File: src/rtl/controlador_de_disparos.sv
// Shot controller for the naval-battle game: latches the ship map, counts targets, then scores shots.
// Optional macro DISPARO_REPETIDO_EN: repeated shots pulse repetido and do not consume the budget.
module controlador_de_disparos #(
    parameter int COLS      = 5,
    parameter int ROWS      = 7,
    parameter int MAX_SHOTS = 20,
    localparam int CW = (COLS > 1) ? $clog2(COLS) : 1,
    localparam int RW = (ROWS > 1) ? $clog2(ROWS) : 1,
    localparam int N  = COLS * ROWS,
    localparam int NW = $clog2(N + 1),
    localparam int SW = $clog2(MAX_SHOTS + 1)
) (
    input  logic          clk,
    input  logic          rst_n,
    input  logic          enable,
    input  logic          confirmar,
    input  logic [CW-1:0] coordColuna,
    input  logic [RW-1:0] coordLinha,
    input  logic [N-1:0]  mapa,
    output logic [N-1:0]  matriz,
    output logic [N-1:0]  disparos,
    output logic [NW-1:0] acertos,
    output logic [SW-1:0] restantes,
    output logic          acerto,
    output logic          erro,
    output logic          repetido,
    output logic          invalido,
    output logic          pronto,
    output logic          fim_de_jogo,
    output logic          vitoria
);
    localparam int IW = (N > 1) ? $clog2(N) : 1;

    typedef enum logic [2:0] {IDLE, LOAD, PLAY, WIN, LOSE} state_t;

    state_t        state_reg, state_next;
    logic [N-1:0]  mapa_reg, mapa_next;
    logic [N-1:0]  matriz_reg, matriz_next;
    logic [N-1:0]  disparos_reg, disparos_next;
    logic [NW-1:0] acertos_reg, acertos_next;
    logic [NW-1:0] alvos_reg, alvos_next;
    logic [SW-1:0] restantes_reg, restantes_next;
    logic [IW-1:0] scan_reg, scan_next;
    logic          acerto_reg, acerto_next;
    logic          erro_reg, erro_next;
    logic          repetido_reg, repetido_next;
    logic          invalido_reg, invalido_next;
    logic          confirmar_q_reg;
    logic          shot;
    logic          coord_ok;
    logic [IW-1:0] cell_idx;

    always_ff @(posedge clk) begin
        if (!rst_n) begin
            state_reg       <= IDLE;
            mapa_reg        <= '0;
            matriz_reg      <= '0;
            disparos_reg    <= '0;
            acertos_reg     <= '0;
            alvos_reg       <= '0;
            restantes_reg   <= '0;
            scan_reg        <= '0;
            acerto_reg      <= 1'b0;
            erro_reg        <= 1'b0;
            repetido_reg    <= 1'b0;
            invalido_reg    <= 1'b0;
            confirmar_q_reg <= 1'b0;
        end else begin
            state_reg       <= state_next;
            mapa_reg        <= mapa_next;
            matriz_reg      <= matriz_next;
            disparos_reg    <= disparos_next;
            acertos_reg     <= acertos_next;
            alvos_reg       <= alvos_next;
            restantes_reg   <= restantes_next;
            scan_reg        <= scan_next;
            acerto_reg      <= acerto_next;
            erro_reg        <= erro_next;
            repetido_reg    <= repetido_next;
            invalido_reg    <= invalido_next;
            confirmar_q_reg <= confirmar;
        end
    end

    always_comb begin
        state_next     = state_reg;
        mapa_next      = mapa_reg;
        matriz_next    = matriz_reg;
        disparos_next  = disparos_reg;
        acertos_next   = acertos_reg;
        alvos_next     = alvos_reg;
        restantes_next = restantes_reg;
        scan_next      = scan_reg;
        acerto_next    = 1'b0;
        erro_next      = 1'b0;
        repetido_next  = 1'b0;
        invalido_next  = 1'b0;
        shot           = confirmar & ~confirmar_q_reg;
        coord_ok       = (int'(coordColuna) < COLS) && (int'(coordLinha) < ROWS);
        cell_idx       = IW'(int'(coordColuna) * ROWS + int'(coordLinha));

        // enable low overrides everything, including a shot edge sampled on the same clock
        if (!enable) begin
            state_next     = IDLE;
            matriz_next    = '0;
            disparos_next  = '0;
            acertos_next   = '0;
            alvos_next     = '0;
            restantes_next = '0;
            scan_next      = '0;
        end else begin
            case (state_reg)
                IDLE: begin
                    state_next     = LOAD;
                    mapa_next      = mapa;
                    matriz_next    = '0;
                    disparos_next  = '0;
                    acertos_next   = '0;
                    alvos_next     = '0;
                    restantes_next = SW'(MAX_SHOTS);
                    scan_next      = '0;
                end
                LOAD: begin
                    alvos_next = alvos_reg + NW'(mapa_reg[scan_reg]);
                    scan_next  = scan_reg + IW'(1);
                    if (scan_reg == IW'(N - 1)) begin
                        state_next = (alvos_next == '0) ? WIN : PLAY;
                    end
                end
                PLAY: begin
                    if (shot) begin
                        if (!coord_ok) begin
                            invalido_next = 1'b1;
                        end else if (disparos_reg[cell_idx]) begin
`ifdef DISPARO_REPETIDO_EN
                            repetido_next = 1'b1;
`else
                            erro_next      = 1'b1;
                            restantes_next = restantes_reg - SW'(1);
`endif
                        end else begin
                            disparos_next[cell_idx] = 1'b1;
                            matriz_next[cell_idx]   = mapa_reg[cell_idx];
                            restantes_next          = restantes_reg - SW'(1);
                            if (mapa_reg[cell_idx]) begin
                                acertos_next = acertos_reg + NW'(1);
                                acerto_next  = 1'b1;
                            end else begin
                                erro_next = 1'b1;
                            end
                        end
                        // win is tested first so a final hit on the last shot counts as victory
                        if (acertos_next == alvos_reg) begin
                            state_next = WIN;
                        end else if (restantes_next == '0) begin
                            state_next = LOSE;
                        end
                    end
                end
                default: begin
                    state_next = state_reg;
                end
            endcase
        end
    end

    assign matriz      = matriz_reg;
    assign disparos    = disparos_reg;
    assign acertos     = acertos_reg;
    assign restantes   = restantes_reg;
    assign acerto      = acerto_reg;
    assign erro        = erro_reg;
    assign repetido    = repetido_reg;
    assign invalido    = invalido_reg;
    assign pronto      = (state_reg == PLAY);
    assign fim_de_jogo = (state_reg == WIN) || (state_reg == LOSE);
    assign vitoria     = (state_reg == WIN);

endmodule

File: config.mk
export PLATFORM = ihp-sg13g2
export DESIGN_NAME = controlador_de_disparos
export DESIGN_NICKNAME = d
export VERILOG_FILES = /design/src/rtl/controlador_de_disparos.sv
export SDC_FILE = /design/constraint.sdc
export NUM_CORES = 1
export LEC_CHECK = 0
export BUFFER_PORTS_ARGS = -buffer_cell sg13g2_buf_2
export CORE_AREA = 24 24 212 215
export DETAILED_ROUTE_END_ITERATION = 8
export DIE_AREA = 0 0 236 239
export GPL_TIMING_DRIVEN = 1
export PLACE_DENSITY = 0.6
export SLEW_MARGIN = 20
export SYNTH_ARGS = -nofsm -noshare
export SYNTH_HDL_FRONTEND = slang
export SYNTH_SLANG_ARGS = --single-unit
File: constraint.sdc
create_clock -name clk -period 3.6 [get_ports clk]
set_input_delay 0.18 -clock clk [delete_from_list [all_inputs] [get_ports clk]]
set_output_delay 0.18 -clock clk [all_outputs]
set_load 0.05 [all_outputs]
File: ihp-sg13g2_excerpts/config.mk
# Some lines of ihp-sg13g2/config.mk
# A value set with ?= is a default, which the design's own settings replace.
export DONT_USE_CELLS += \
sg13g2_lgcp_1 \
sg13g2_sighold \
sg13g2_slgcp_1 \
sg13g2_dfrbp_2
export MIN_ROUTING_LAYER    ?= Metal2
export MAX_ROUTING_LAYER    ?= Metal5
File: ihp-sg13g2_excerpts/tech.lef
# Some lines of ihp-sg13g2/lef/sg13g2_tech.lef
LAYER Metal2
  TYPE ROUTING ;
  DIRECTION VERTICAL ;
  PITCH 0.48 ;
  WIDTH 0.20 ;
END Metal2
LAYER Metal3
  TYPE ROUTING ;
  DIRECTION HORIZONTAL ;
  PITCH 0.42 ;
  WIDTH 0.20 ;
END Metal3
LAYER Metal4
  TYPE ROUTING ;
  DIRECTION VERTICAL ;
  PITCH 0.48 ;
  WIDTH 0.20 ;
END Metal4
LAYER Metal5
  TYPE ROUTING ;
  DIRECTION HORIZONTAL ;
  PITCH 0.42 ;
  WIDTH 0.20 ;
END Metal5
# Some lines of ihp-sg13g2/lef/sg13g2_stdcell.lef
SITE CoreSite
  CLASS CORE ;
  SIZE 0.48 BY 3.78 ;
END CoreSite
File: ihp-sg13g2_excerpts/setRC.tcl
# Some lines of ihp-sg13g2/setRC.tcl
# Resistance in kohm and capacitance in pF, per um of wire. Final timing uses extracted values instead.
set_layer_rc -layer Metal2 -resistance 2.53519E-03 -capacitance 1.69121E-04
set_layer_rc -layer Metal3 -resistance 1.54329E-03 -capacitance 1.82832E-04
set_layer_rc -layer Metal4 -resistance 6.31424E-04 -capacitance 1.66454E-04
set_layer_rc -layer Metal5 -resistance 6.84051E-04 -capacitance 8.57431E-05
set_wire_rc -signal -resistance 2.07259E-03 -capacitance 1.73072E-04
set_wire_rc -clock -resistance 2.48603E-03 -capacitance 1.44812E-04
File: ihp-sg13g2_excerpts/cells.lib
/* Parts of the Liberty data used for synthesis and timing (excerpt, values as in the source).
   Cells: for some kinds of gate, the type with the most instances after synthesis (run 1). Some
   cells of the worst setup path after layout (run 1) are included. Some of that path's arcs have
   their delay table, in full. Of an arc's conditions, only those that set its delay on the path are
   kept. Further tables are examples, with their first few index points only. Everything else is
   left out. */
/* ihp-sg13g2/lib/sg13g2_stdcell_typ_1p20V_25C.lib */
library (sg13g2_stdcell_typ_1p20V_25C) {
  delay_model : table_lookup;
  capacitive_load_unit (1,pf);
  leakage_power_unit : "1pW";
  time_unit : "1ns";
  voltage_unit : "1V";
  nom_temperature : 25;
  nom_voltage : 1.2;
  operating_conditions (sg13g2_stdcell_typ_1p20V_25C) {
    process : 1;
    temperature : 25;
    voltage : 1.2;
  }
  lu_table_template (TIMING_DELAY_7x7ds1) {
    variable_1 : input_net_transition;
    variable_2 : total_output_net_capacitance;
  }
  power_lut_template (passive_POWER_7x1ds1) {
    variable_1 : input_transition_time;
  }
  cell (sg13g2_dfrbpq_1) {
    area : 48.9888;
    cell_leakage_power : 510.516;
    pin (Q) {
      direction : "output";
      function : "IQ";
      max_capacitance : 0.3;
    }
    pin (CLK) {
      direction : "input";
      capacitance : 0.00276968;
      internal_power () {
        rise_power (passive_POWER_7x1ds1) {
          index_1 ("0.0186, 0.0966, 0.174");
          values ( \
            "0.0110468, 0.0106605, 0.0106869" \
          );
        }
      }
    }
    pin (D) {
      direction : "input";
      capacitance : 0.00141962;
    }
    pin (RESET_B) {
      direction : "input";
      capacitance : 0.00508666;
    }
    ff (IQ,IQN) {
      clear : "RESET_B'";
      clocked_on : "CLK";
      next_state : "D";
    }
  }
  cell (sg13g2_mux2_1) {
    area : 18.144;
    cell_leakage_power : 246.339;
    pin (X) {
      direction : "output";
      function : "(!S*A0)+(S*A1)";
      max_capacitance : 0.3;
      timing () {
        related_pin : "S";
        timing_sense : negative_unate;
        timing_type : combinational;
        when : "(A0 * !A1)";
        cell_fall (TIMING_DELAY_7x7ds1) {
          index_1 ("0.0186, 0.0966, 0.174, 0.3294, 0.6408, 1.263, 2.5074");
          index_2 ("0.001, 0.0234, 0.039, 0.0648, 0.108, 0.18, 0.3");
          values ( \
            "0.138607, 0.204684, 0.240811, 0.299048, 0.395457, 0.555442, 0.821987", \
            "0.171992, 0.237997, 0.274246, 0.332492, 0.428918, 0.58914, 0.855724", \
            "0.193266, 0.259153, 0.295551, 0.353757, 0.450214, 0.610351, 0.876965", \
            "0.223782, 0.289763, 0.326061, 0.384371, 0.480781, 0.640974, 0.90745", \
            "0.268417, 0.334422, 0.370815, 0.429111, 0.525507, 0.685743, 0.952196", \
            "0.330238, 0.396961, 0.433315, 0.491585, 0.588106, 0.748273, 1.01484", \
            "0.412935, 0.481315, 0.517845, 0.576458, 0.672935, 0.833431, 1.0999" \
          );
        }
      }
    }
    pin (A0) {
      direction : "input";
      capacitance : 0.00278055;
    }
    pin (A1) {
      direction : "input";
      capacitance : 0.00288461;
    }
    pin (S) {
      direction : "input";
      capacitance : 0.00505031;
    }
  }
  cell (sg13g2_nand2_1) {
    area : 7.2576;
    cell_leakage_power : 81.2456;
    pin (Y) {
      direction : "output";
      function : "!(A*B)";
      max_capacitance : 0.3;
    }
    pin (A) {
      direction : "input";
      capacitance : 0.00288593;
    }
    pin (B) {
      direction : "input";
      capacitance : 0.00297812;
    }
  }
  cell (sg13g2_nor2_1) {
    area : 7.2576;
    cell_leakage_power : 82.9235;
    pin (Y) {
      direction : "output";
      function : "!(A+B)";
      max_capacitance : 0.3;
    }
    pin (A) {
      direction : "input";
      capacitance : 0.00304068;
    }
    pin (B) {
      direction : "input";
      capacitance : 0.00291906;
    }
  }
  cell (sg13g2_o21ai_1) {
    area : 9.072;
    pin (Y) {
      direction : "output";
      function : "!((A1+A2)*B1)";
      max_capacitance : 0.3;
      timing () {
        related_pin : "A2";
        timing_sense : negative_unate;
        timing_type : combinational;
        cell_rise (TIMING_DELAY_7x7ds1) {
          index_1 ("0.0186, 0.0966, 0.174, 0.3294, 0.6408, 1.263, 2.5074");
          index_2 ("0.001, 0.0234, 0.039, 0.0648, 0.108, 0.18, 0.3");
          values ( \
            "0.0584838, 0.216364, 0.323736, 0.501108, 0.797254, 1.29094, 2.11355", \
            "0.0878974, 0.251992, 0.359716, 0.537206, 0.834034, 1.32767, 2.1505", \
            "0.108542, 0.286795, 0.394957, 0.572486, 0.869307, 1.3633, 2.186", \
            "0.138326, 0.351492, 0.466028, 0.646014, 0.942668, 1.43697, 2.25916", \
            "0.182284, 0.454787, 0.590403, 0.787454, 1.09313, 1.58775, 2.4096", \
            "0.246029, 0.602823, 0.773941, 1.01491, 1.36082, 1.8818, 2.7062", \
            "0.341258, 0.812032, 1.03885, 1.34698, 1.78162, 2.39048, 3.28783" \
          );
        }
      }
    }
    pin (A1) {
      direction : "input";
      capacitance : 0.00337155;
    }
    pin (A2) {
      direction : "input";
      capacitance : 0.0033406;
    }
    pin (B1) {
      direction : "input";
      capacitance : 0.00320963;
    }
  }
  cell (sg13g2_xnor2_1) {
    area : 14.5152;
    pin (Y) {
      direction : "output";
      function : "!(A^B)";
      max_capacitance : 0.3;
      timing () {
        related_pin : "A";
        timing_sense : non_unate;
        timing_type : combinational;
        cell_rise (TIMING_DELAY_7x7ds1) {
          index_1 ("0.0186, 0.0966, 0.174, 0.3294, 0.6408, 1.263, 2.5074");
          index_2 ("0.001, 0.0234, 0.039, 0.0648, 0.108, 0.18, 0.3");
          values ( \
            "0.0543961, 0.186415, 0.276347, 0.425112, 0.673708, 1.0878, 1.77715", \
            "0.0819378, 0.218583, 0.308879, 0.457737, 0.706543, 1.12047, 1.81123", \
            "0.0990472, 0.246367, 0.337443, 0.486359, 0.735361, 1.15033, 1.8393", \
            "0.12188, 0.295512, 0.392438, 0.544284, 0.793939, 1.20834, 1.89846", \
            "0.150674, 0.374493, 0.486539, 0.652652, 0.911142, 1.32857, 2.01918", \
            "0.186094, 0.487448, 0.627663, 0.825129, 1.11529, 1.55645, 2.25615", \
            "0.232454, 0.638056, 0.827124, 1.08221, 1.43543, 1.94333, 2.70026" \
          );
        }
      }
    }
    pin (A) {
      direction : "input";
      capacitance : 0.00562179;
    }
    pin (B) {
      direction : "input";
      capacitance : 0.00508831;
    }
  }
}
# Yosys cells after proc, flatten, opt, wreduce, memory -nomap -nowiden
# Index checks and enable logic that the tools add are counted.
# W data, S select, Z words.
classes:
  n_addsub: 5
  multipliers: 1
  magnitude_cmp: 5
  n_eq_ne: 11
  mux: 43
  n_bitwise: 8
  n_reduce_logical: 17
op_table:
  columns: ["op", "n"]
  rows:
  - ["$mux W35", 6]
  - ["$pmux W35 S2", 2]
  - ["$mux W6", 7]
  - ["$pmux W6 S2", 3]
  - ["$bwmux W35", 1]
  - ["$or A35 B35 Y35", 1]
  - ["$mux W5", 5]
  - ["$bmux W1 S6", 3]
  - ["$lt A6 B7 Y1 const B", 2]
  - ["$add A6 B1 Y6 const B", 2]
  - ["$mux W3", 4]
  - ["$reduce_and A4 Y1", 3]
  - ["$pmux W5 S2", 1]
  - ["$mux W1", 9]
  - ["$pmux W3 S3", 1]
  - ["$add A6 B1 Y6", 1]
  - ["$add A6 B3 Y6", 1]
  - ["$demux W1 S6", 1]
  - ["$eq A3 B2 Y1 const B", 2]
  - ["$eq A6 B6 Y1", 1]
  - ["$eq A6 B6 Y1 const B", 1]
  - ["$ge A6 B1 Y1 const B", 1]
  - ["$logic_not A6 Y1", 1]
  - ["$lt A3 B3 Y1 const B", 2]
  - ["18 further kinds", 29]
word_totals:
  reg_bits: 135
  inputBits: 45
  out_inout_bits: 88
  elab_cells: 102

# Depth between registers and ports, before layout
# Gate-level depths: netlist (run 1).
depth:
  ltp_word: 14
  depth_mapped: 16
  mapped_depth_nobuf: 11

# Least setup slack after synthesis (run 1)
# Ideal clock, no wire load.
synth_path:
  kind: "input to register"
  from: "input port coordColuna[2]"
  to: "register state_reg[0]"
  setup_time_ns: 0.138
  arrival_time_ns: 1.938
  required_time_ns: 3.462
  slack_ns: 1.524
  path_stages: 14
  n_path_buf: 3
  cell_sequence: "buf_8 -> xnor2_1 -> mux2_1 -> and2_1 -> a22oi_1 -> o21ai_1 -> a221oi_1 -> and4_1 -> buf_8 -> and2_2 -> buf_8 -> a22oi_1 -> or4_1 -> a221oi_1"
synth_via:
  elab_chain_cells: 14
  elab_cells_between_ends: 25
  classes_between: "add/sub: 1; mul: 1; order compare: 1; eq/ne: 2; mux: 17; reduce/logical: 3"
synth_lines:
  columns: ["element", "line", "text"]
  rows:
  - ["start, declared", "17", "input logic [CW-1:0] coordColuna,"]
  - ["$mul A3 B3 Y6", "100", "cell_idx = IW'(int'(coordColuna) * ROWS + int'(coordLinha));"]
  - ["$add A6 B3 Y6", "100", null]
  - ["$bmux W1 S6", "145", "if (mapa_reg[cell_idx]) begin"]
  - ["$mux W1 (not written as such)", "145", null]
  - ["$mux W6", "145", null]
  - ["$mux W6", "134", "end else if (disparos_reg[cell_idx]) begin"]
  - ["$mux W6", "132", "if (!coord_ok) begin"]
  - ["$mux W6", "131", "if (shot) begin"]
  - ["$mux W6", "112", "case (state_reg)"]
  - ["$mux W6", "103", "if (!enable) begin"]
  - ["$eq A6 B6 Y1", "153", "if (acertos_next == alvos_reg) begin"]
  - ["$mux W3", "153", null]
  - ["$mux W3", "131", null]
  - ["$pmux W3 S3", "112", null]
  - ["end signal, assigned", "69", "state_reg <= state_next;"]
  - ["end, declared", "36", "state_t state_reg, state_next;"]
# Parallel ways exist; a longest one is shown, timed or not. The select of a mux whose other input is x is not followed.
# A chain may end at the register's enable or synchronous reset.

# Final worst setup path (run 1)
layout_path:
  from: "input port coordLinha[2]"
  to: "register matriz_reg[8], in the netlist matriz[8]"
layout_via:
  elab_chain_cells: 10
  elab_cells_between_ends: 20
  classes_between: "add/sub: 1; order compare: 3; eq/ne: 2; mux: 11; reduce/logical: 3"
layout_lines:
  columns: ["element", "line", "text"]
  rows:
  - ["start, declared", "18", "input logic [RW-1:0] coordLinha,"]
  - ["$add A6 B3 Y6", "100", null]
  - ["$lt A6 B7 Y1 (not written as such) / $ge A6 B1 Y1 (equally long branches)", "143", "matriz_next[cell_idx] = mapa_reg[cell_idx];"]
  - ["$logic_and A1 B1 Y1 (not written as such)", "143", null]
  - ["$mux W1 (not written as such)", "143", null]
  - ["$demux W1 S6", "143", null]
  - ["$bwmux W35", "143", null]
  - ["$mux W35", "134", null]
  - ["$mux W35", "132", null]
  - ["$mux W35", "131", null]
  - ["$pmux W35 S2", "112", null]
  - ["end signal, assigned", "71", "matriz_reg <= matriz_next;"]
  - ["end, declared", "38", "logic [N-1:0] matriz_reg, matriz_next;"]
# Parallel ways exist; a longest one is shown, timed or not. The select of a mux whose other input is x is not followed.

# The excerpt's cells in the synthesized netlist (run 1)
synth_cell_usage:
  columns: ["lib_cell", "n", "area_um2"]
  rows:
  - ["dfrbpq_1", 135, 6613.5]
  - ["mux2_1", 78, 1415.2]
  - ["nor2_1", 69, 500.8]
  - ["nand2_1", 64, 464.5]
  - ["o21ai_1", 31, 281.2]
  - ["xnor2_1", 12, 174.2]
  - ["types not in the excerpt (33)", 425, 4520.0]
  - ["total", 814, 13969.4]

# Cell delays on the worst setup path of the routed design (run 1)
# Extracted parasitics: loads include the wires, and delays are computed at the effective capacitance, not at the whole load.
layout_path_start:
  kind: "input to register"
  input_arrival_ns: 0.1800
layout_path_arcs:
  columns: ["lib_cell", "arc", "edges", "input_wire_delay_ns", "in_slew_ns", "output_load_pF", "arc_delay_ns", "t_out_ns"]
  rows:
  - ["buf_2", "A->X", "rise->rise", 0.0002, 0.0004, 0.0401, 0.1063, 0.2865]
  - ["xnor2_1", "A->Y", "rise->rise", 0.0010, 0.0900, 0.0301, 0.2543, 0.5418]
  - ["buf_1", "A->X", "rise->rise", 0.0005, 0.2689, 0.0500, 0.2641, 0.8064]
  - ["mux2_1", "S->X", "rise->fall", 0.0004, 0.2089, 0.0067, 0.2168, 1.0236]
  - ["and2_1", "B->X", "fall->fall", 0.0000, 0.0445, 0.0331, 0.1517, 1.1753]
  - ["buf_1", "A->X", "fall->fall", 0.0002, 0.1094, 0.0268, 0.1530, 1.3284]
  - ["a22oi_1", "A2->Y", "fall->rise", 0.0006, 0.0895, 0.0074, 0.1268, 1.4558]
  - ["o21ai_1", "B1->Y", "rise->fall", 0.0001, 0.1321, 0.0059, 0.0836, 1.5395]
  - ["a221oi_1", "A2->Y", "fall->rise", 0.0001, 0.0631, 0.0143, 0.2552, 1.7948]
  - ["nand4_1", "C->Y", "rise->fall", 0.0002, 0.2379, 0.0080, 0.1961, 1.9911]
  - ["o21ai_1", "A2->Y", "fall->rise", 0.0001, 0.1838, 0.0163, 0.2337, 2.2248]
  - ["buf_1", "A->X", "rise->rise", 0.0002, 0.2050, 0.0341, 0.2064, 2.4314]
  - ["and2_1", "B->X", "rise->rise", 0.0010, 0.1451, 0.0503, 0.2597, 2.6920]
  - ["nand2_2", "B->Y", "rise->fall", 0.0014, 0.2106, 0.0116, 0.1067, 2.8001]
  - ["mux2_1", "S->X", "fall->rise", 0.0001, 0.1110, 0.0056, 0.1668, 2.9670]
layout_path_end:
  arrival_time_ns: 2.9671
  required_time_ns: 3.8484
  slack_ns: 0.8814

==> results of run 1 <==
cells by family (layout without fill, tap and decap cells):
logic type,after synthesis,after routing
and+or+nand+nor,317,317
AOI/OAI and AO/OA,139,139
DFF,135,135
buffers and inverters,118,288
muxes,89,89
xor gates and xnor gates,14,14
other,2,136
worst paths after layout:
kind                                     to
setup / recovery     matriz[8]$_SDFFE_PN0P_
hold / removal     mapa_reg[3]$_SDFFE_PN0P_
hold reg to reg     matriz[33]$_SDFFE_PN0P_
setup reg to reg  alvos_reg[5]$_SDFFE_PN0P_
per-stage QoR:
stage / worst slack (ps) / instance area [um^2] / util (%) / instances / power [uW]
5_1_grt: 611.9 / 17150 / 49.35 / 1118 / 4357
4_1_cts: 915.9 / 17150 / 49.35 / 1118 / 4254
6_report: 881.4 / 17150 / 49.35 / 1118 / 4235
3_5_place_dp: 529.5 / 15590 / 44.86 / 1061 / 2357
3_3_place_gp: 741.4 / 15590 / 44.86 / 1061 / 2356
2_1_floorplan: 1524 / 14940 / - / 948 / 2312
critical path, stage by stage:
cell and delay, ps:
buf_2 110, xnor2_1 250, buf_1 260, mux2_1 220, and2_1 150, buf_1 150
a22oi_1 130, o21ai_1 80, a221oi_1 260, nand4_1 200, o21ai_1 230, buf_1 210
and2_1 260, nand2_2 110, mux2_1 170
layout make-up:
class                           instances  area (um^2)
Sequential cell                       135         6613
Tie cell                              136        987.0
Inverter                               47        259.5
Clock inverter                          7        38.10
Fill cell                            2034        17610
Multi-Input combinational cell        559         6162
Timing Repair Buffer                  185         1589
Clock buffer                           49         1504
layer usage:
| metal | share of wire (%) | global-route usage (%) | routed length (um) |
|---|---|---|---|
| Metal3 | 47 | 12.90 | 15170 |
| Metal2 | 50 | 17.47 | 16240 |
| Metal5 | 0.037 | 0 | 12 |
| Metal4 | 2.9 | 0.09121 | 942 |
cell usage after synthesis, types with 3 or more instances:
cell / n
dfrbpq_1: 135
mux2_1: 78
nor2_1: 69
nand2_1: 64
and2_1: 63
a21oi_1: 52
inv_1: 45
a22oi_1: 38
buf_1: 37
o21ai_1: 31
nand3_1: 24
nand4_1: 21
nand2b_1: 17
nor3_1: 16
buf_8: 15
nor2b_1: 15
xnor2_1: 12
a21o_1: 11
buf_4: 10
mux4_1: 10
buf_2: 7
nand2_2: 7
nor4_1: 7
a221oi_1: 5
nor2_2: 3
or2_1: 3
or3_1: 3
power by group through the flow:
| stage | clock network, uW | logic (uW) | registers (uW) |
|---|---|---|---|
| after floorplan | 0 | 213 | 2100 |
| after global placement | 0 | 250 | 2110 |
| after detailed placement | 0 | 251 | 2110 |
| after CTS | 1910 | 252 | 2090 |
| after global routing | 1980 | 280 | 2090 |
| final | 1890 | 254 | 2090 |
what timing repair did:
| action | 4_1_cts | 5_1_grt |
|---|---|---|
| setup endpoints to repair | 0 | 0 |
| hold endpoints to repair | 1 | 0 |
| gates resized for setup | 0 | 0 |
| hold buffers | 1 | 0 |
==> qor.csv, run 1 <==
stage,metric,value,unit
synth,count_of_state_elements_after_synthesis,135,
final_layout,drive_above_1_share,17.53,%
synth,synth-compound-area-share,10.07,%
worst_setup_path,setup.worst_path.end_class,register,
pwr,comb_power_share,6.0,%
synth,synth_top_cell_area_share,47.34,%
pwr,p_sw_share,17.41,%
clock_tree,cell_chosen_for_the_clock_root,buf_8,
synth,combinational_family_with_the_most_area_after_synthesis,simple AND/OR/NAND/NOR gates,
synth,muxShareOfSynthArea,13.00,%
synth,cell_area_synth,13970,um^2
run_status,outcome,"complete, but fails checks",
worst_setup_path,worstPathMaxFanout,8,
detailed_routing,remaining_drc_errors,0,
min_path,hold_path_class,input port to register,
min_path,worst_hold_path.num_cells,2,
synth,synth_top_cells_by_area,"dfrbpq_1 47%, mux2_1 10%, and2_1 4.1%",
run,maxCapViolCount,0,
sta,maximum_operating_frequency,367.8,MHz
final_layout,post_layout_nets,1158,
sta,slew_viol_final,0,
detailed_routing,wl_per_cell,28.95,um
sta,headroom_to_the_max_slew_limit,78.51,%
synth,synth_cell_types,39,
synth,synth_sequential_area_ratio,47.34,%
sta,worstMarginPinSlew,538.8,ps
worst_setup_path,worstSetupStartpoint,coordLinha[2],
final_layout,number_of_diodes,0,
pwr,leakagePower,1.193,uW
global_routing,global_route.overflow_total,0,
worst_setup_path,timing.critical_path.from_type,input port,
clock_tree,worst_skew_pair.late_latency,380,ps
sta,min_period_over_period,75.52,%
detailed_routing,route.final.wire_length,32370,um
sta,timing.clock.skew,13.01,ps
detailed_routing,dr.first_iter.drc_count,313,
pwr,power.internal,3496,uW
global_routing,grt.total_usage,7.514,%
worst_setup_path,ff_to_ff_path_depth,12,
final_layout,synth_to_final_area_change,22.78,%
global_routing,first_global_vias,6496,
global_routing,grt_max_degree,17,
clock_tree,cts_made_buffers,49,
synth,synth_ff_type,dfrbpq_1,
worst_setup_path,worstReg2RegStart,scan_reg[0]$_SDFFE_PN0P_,
pwr,seq_power_share,49.3,%
sta,finalHoldViolCount,0,
clock_tree,cts_post_setup_buffers_inserted,0,
synth,synth_simple_gate_area_share,19.57,%
detailed_routing,drt_pre_antenna_iters,4,
place,detailedPlacementHpwl,25810,um
pwr,pwr-share-clk,44.7,%
sta,setup_tns,0,ps
pwr,vdd_ir_drop_max,6.150,mV
synth,post_synth_inst_count,814,
floorplan,well_tap_count,0,
floorplan,placeableCoreArea,34760,um^2
floorplan,fp.dieArea,56400,um^2
synth,yosys_warnings,1,
place,numPortBuffers,131,
pwr,switching_power,737.3,uW
sta,report.final.setup_viol,0,
sta,holdWs,52.40,ps
global_routing,antenna_violations_before_repair,0,
worst_setup_path,setup.worst_path.class,input port to register,
run_status,violations,max-fanout violations,
synth,syn_area_per_cell,17.16,um^2
final_layout,most_frequent_cells_in_the_layout,"135 x dfrbpq_1, 135 x tiehi, 131 x buf_2",
sta,pins_over_their_fanout_limit,1,
clock_tree,ctsHtreeMaxLevel,5,
place,place_congestion,0.5177,
clock_tree,cts_tree,built,
worst_setup_path,worstPathRequired,3850,ps
detailed_routing,via_count,6338,
detailed_routing,route.antenna.remaining_nets,0,
global_routing,global_route_wire_length_before_repair,47960,um
pwr,power_density_of_the_placed_cells,246.9,nW/um^2
synth,synth_top_area_cell,dfrbpq_1,
synth,post_synth_xor_area_fraction,1.455,%
detailed_routing,via_to_cell_ratio,5.669,
clock_tree,clkTransAtPathRegs,30,ps
clock_tree,clock_sinks,135,
floorplan,die_height,239,um
min_path,hold_path.startpoint,rst_n,
floorplan,initial_utilization,40.19,%
floorplan,top_level_ports,133,
worst_setup_path,r2r_slack,1370,ps
worst_setup_path,worstPathArrival,2970,ps
floorplan,floorplan.die.width,236,um
sta,rsz0062_at_grt,false,
clock_tree,cts_max_path_buffers,3,
sta,final_period_minus_worst_setup_slack,2719,ps
floorplan,placement_rows,49,
Note: power is estimated with default switching activity, not from simulation.
==> inputs of run 2 (changes only) <==
--- a/config.mk
+++ b/config.mk
@@ -10,7 +10,7 @@
 export DETAILED_ROUTE_END_ITERATION = 8
 export DIE_AREA = 0 0 236 239
 export GPL_TIMING_DRIVEN = 1
-export PLACE_DENSITY = 0.6
+export PLACE_DENSITY = 0.62
 export SLEW_MARGIN = 20
 export SYNTH_ARGS = -nofsm -noshare
 export SYNTH_HDL_FRONTEND = slang
==> constraint.sdc (replaced) <==
create_clock -name clk -period 2.2 [get_ports clk]
set_input_delay 0.11 -clock clk [delete_from_list [all_inputs] [get_ports clk]]
set_output_delay 0.11 -clock clk [all_outputs]
set_load 0.05 [all_outputs]
==> qor.csv, run 2 (synthesis results as in run 1) <==
stage,metric,value,unit,change
run_status,outcome,"complete, but fails checks",,
run_status,violations,max-fanout violations,,
detailed_routing,via_count,6729,,+6.2%
place,placedCellCount,1129,,+6.4%
final_layout,synth_to_final_area_change,31.92,%,
min_path,worst_hold_path.num_cells,3,,+1
global_routing,grt_max_degree,17,,unchanged
place,place_congestion,0.5162,,-0.29%
pwr,leakagePower,1.133,uW,-5.0%
pwr,comb_power_share,7.2,%,+1.2 points
sta,report.final.setup_viol,0,,unchanged
sta,final_period_minus_worst_setup_slack,2015,ps,
final_layout,number_of_diodes,0,,unchanged
clock_tree,worst_skew_pair.late_latency,380,ps,about the same
clock_tree,postCtsResizedCells,0,,unchanged
final_layout,layout.cells.non_filler,1222,,+9.3%
worst_setup_path,path_cells,inv_1 -> nor4_1 -> a21o_1 -> a22oi_1 -> nand3_1 -> a221oi_1 -> and4_1 -> and2_2 -> buf_1 -> a22oi_1 -> or4_1 -> a221oi_1,,
floorplan,fp.dieArea,56400,um^2,unchanged
clock_tree,cts_post_setup_buffers_inserted,0,,unchanged
global_routing,first_global_vias,7028,,+8.2%
detailed_routing,route.final.wire_length,32320,um,-0.15%
worst_setup_path,timing.critical_path.from_type,register,,
sta,setup_tns,0,ps,unchanged
detailed_routing,wl_per_cell,26.45,um,-8.6%
global_routing,antenna_violations_before_repair,0,,unchanged
clock_tree,cell_chosen_for_the_clock_root,buf_8,,
pwr,power_density_of_the_placed_cells,378.6,nW/um^2,+53%
sta,slew_viol_final,0,,unchanged
clock_tree,cts_hold_repair.buffers,37,,+36
place,placement.setup.worst_slack,-91.10,ps,-620.6 ps
worst_setup_path,worstReg2RegStart,disparos[15]$_SDFFE_PN0P_,,
worst_setup_path,cpMaxStageDelayCell,and4_1,,
sta,pins_over_their_fanout_limit,1,,unchanged
worst_setup_path,setup.worst_path.class,register to register,,
worst_setup_path,r2r_slack,190,ps,-1180 ps
clock_tree,ctsHtreeMaxLevel,5,,unchanged
floorplan,top_level_ports,133,,unchanged
worst_setup_path,worstPathArrival,2250,ps,-720 ps
clock_tree,clock_sinks,135,,unchanged
place,dpl-instance-area,16280,um^2,+4.4%
final_layout,drive_above_1_share,18.90,%,+1.4 points
global_routing,global_route.overflow_total,0,,unchanged
pwr,p_sw_share,17.01,%,-0.40 points
floorplan,placeableCoreArea,34760,um^2,unchanged
final_layout,most_common_library_cell_in_the_layout_ignoring_fill_and_taps,buf_2,,
pwr,pwr-share-clk,43.8,%,-0.9 points
final_layout,most_frequent_cells_in_the_layout,"150 x buf_2, 135 x dfrbpq_1, 135 x tiehi",,
clock_tree,cts_made_buffers,49,,unchanged
place,detailedPlacementHpwl,26000,um,+0.74%
clock_tree,cts_tree,built,,
worst_setup_path,worstPathMaxFanout,5,,-3
worst_setup_path,setup.worst_path.end_class,register,,
run,maxCapViolCount,0,,unchanged
floorplan,well_tap_count,0,,unchanged
pwr,design_power_total,6977,uW,+65%
sta,finalHoldViolCount,0,,unchanged
detailed_routing,via_to_cell_ratio,5.507,,-2.9%
pwr,vdd_ir_drop_max,7.793,mV,+27%
final_layout,nFillCells,1977,,-2.8%
floorplan,initial_utilization,40.19,%,unchanged
pwr,seq_power_share,49.0,%,-0.3 points
floorplan,floorplan.die.width,236,um,unchanged
sta,layout_setup_ws,185.1,ps,-696.3 ps
floorplan,placement_rows,49,,unchanged
worst_setup_path,ff_to_ff_path_depth,12,,unchanged
global_routing,grt.total_usage,7.623,%,+0.11 points
clock_tree,clkTransAtPathRegs,30,ps,about the same
min_path,hold_path_class,input port to register,,
sta,worstMarginPinSlew,431.5,ps,-107.3 ps
final_layout,final_cell_area,18430,um^2,+7.4%
sta,min_period_over_period,91.59,%,
place,numPortBuffers,131,,unchanged
sta,timing.clock.skew,10.86,ps,-2.151 ps
sta,rsz0062_at_grt,false,,
global_routing,global_route_wire_length_before_repair,49180,um,+2.6%
pwr,power.internal,5789,uW,+66%
final_layout,post_layout_nets,1262,,+9.0%
min_path,worst_hold_endpoint,mapa_reg[26]$_SDFFE_PN0P_,,
worst_setup_path,worstPathRequired,2430,ps,-1420 ps
detailed_routing,remaining_drc_errors,0,,unchanged
detailed_routing,drt_pre_antenna_iters,4,,unchanged
clock_tree,cts_max_path_buffers,3,,unchanged
floorplan,die_height,239,um,unchanged
worst_setup_path,timing.critical_path.slowest_cell_delay,300,ps,+40 ps
sta,maximum_operating_frequency,496.3,MHz,
sta,headroom_to_the_max_slew_limit,82.79,%,+4.3 points
worst_setup_path,reg2reg_to,state_reg[0]$_SDFFE_PN0P_,,
pwr,switching_power,1187,uW,+61%
min_path,hold_path.startpoint,mapa[26],,
detailed_routing,dr.first_iter.drc_count,314,,+0.32%
detailed_routing,route.antenna.remaining_nets,0,,unchanged
[run 2: cell types whose count changed in the layout (fill, tap and decap cells not counted), sizes merged]
cell / before / now
dlygate4sd3: 1 / 37
buf: 233 / 301
[run 2: worst max-delay path: cells and delay by family (launching register included)]
kind | cells | cell delay, ps
and+or+nand+nor | 5 | 840
DFF | 1 | 200
buffers and inverters | 2 | 140
AOI/OAI and AO/OA | 5 | 690
[run 2: worst max-delay path by stage]
stage	startpoint	end	cells after the start
6_report	disparos[15]$_SDFFE_PN0P_	state_reg[0]$_SDFFE_PN0P_	12
5_1_grt	disparos[15]$_SDFFE_PN0P_	matriz[32]$_SDFFE_PN0P_	12
4_1_cts	disparos[15]$_SDFFE_PN0P_	state_reg[1]$_SDFFE_PN0P_	12
3_5_place_dp	coordLinha[2]	state_reg[0]$_SDFFE_PN0P_	14
3_3_place_gp	coordLinha[2]	state_reg[0]$_SDFFE_PN0P_	15
2_1_floorplan	coordColuna[2]	state_reg[0]$_SDFFE_PN0P_	14
[run 2: routing by layer]
metal / GRT usage (%) / wire, um / vias to the layer above
Metal1: - / - / 3588
Metal2: 17.86 / 16410 / 2982
Metal3: 12.90 / 14970 / 157
Metal4: 0.1900 / 929 / 2
Metal5: 0 / 7 / -
[run 2: through the flow]
| step | utilization, % | hold WS (ps) |
|---|---|---|
| 2_1_floorplan | - | 196.5 |
| 3_3_place_gp | 46.84 | 271.7 |
| 3_5_place_dp | 46.84 | 275.4 |
| 4_1_cts | 53.02 | 7.945 |
| 5_1_grt | 53.02 | 4.643 |
| 6_report | 53.02 | 26.14 |
[run 2: cell type report]
type	instances	area, um^2	share of cell area [%]
inverter	47	259.5	1.408
sequential	135	6613	35.88
clock inverter	7	38.10	0.2067
timing repair buffer	289	2867	15.55
clock buffer	49	1504	8.161
tie	136	987.0	5.355
multi-input combinational	559	6162	33.43
[run 2: power by group through the flow]
stage | Sequential (uW) | Clock [uW] | Combinational [uW]
2_1_floorplan | 3440 | 0 | 348
3_3_place_gp | 3450 | 0 | 450
3_5_place_dp | 3450 | 0 | 455
4_1_cts | 3420 | 3080 | 498
5_1_grt | 3420 | 3210 | 549
6_report | 3420 | 3050 | 502
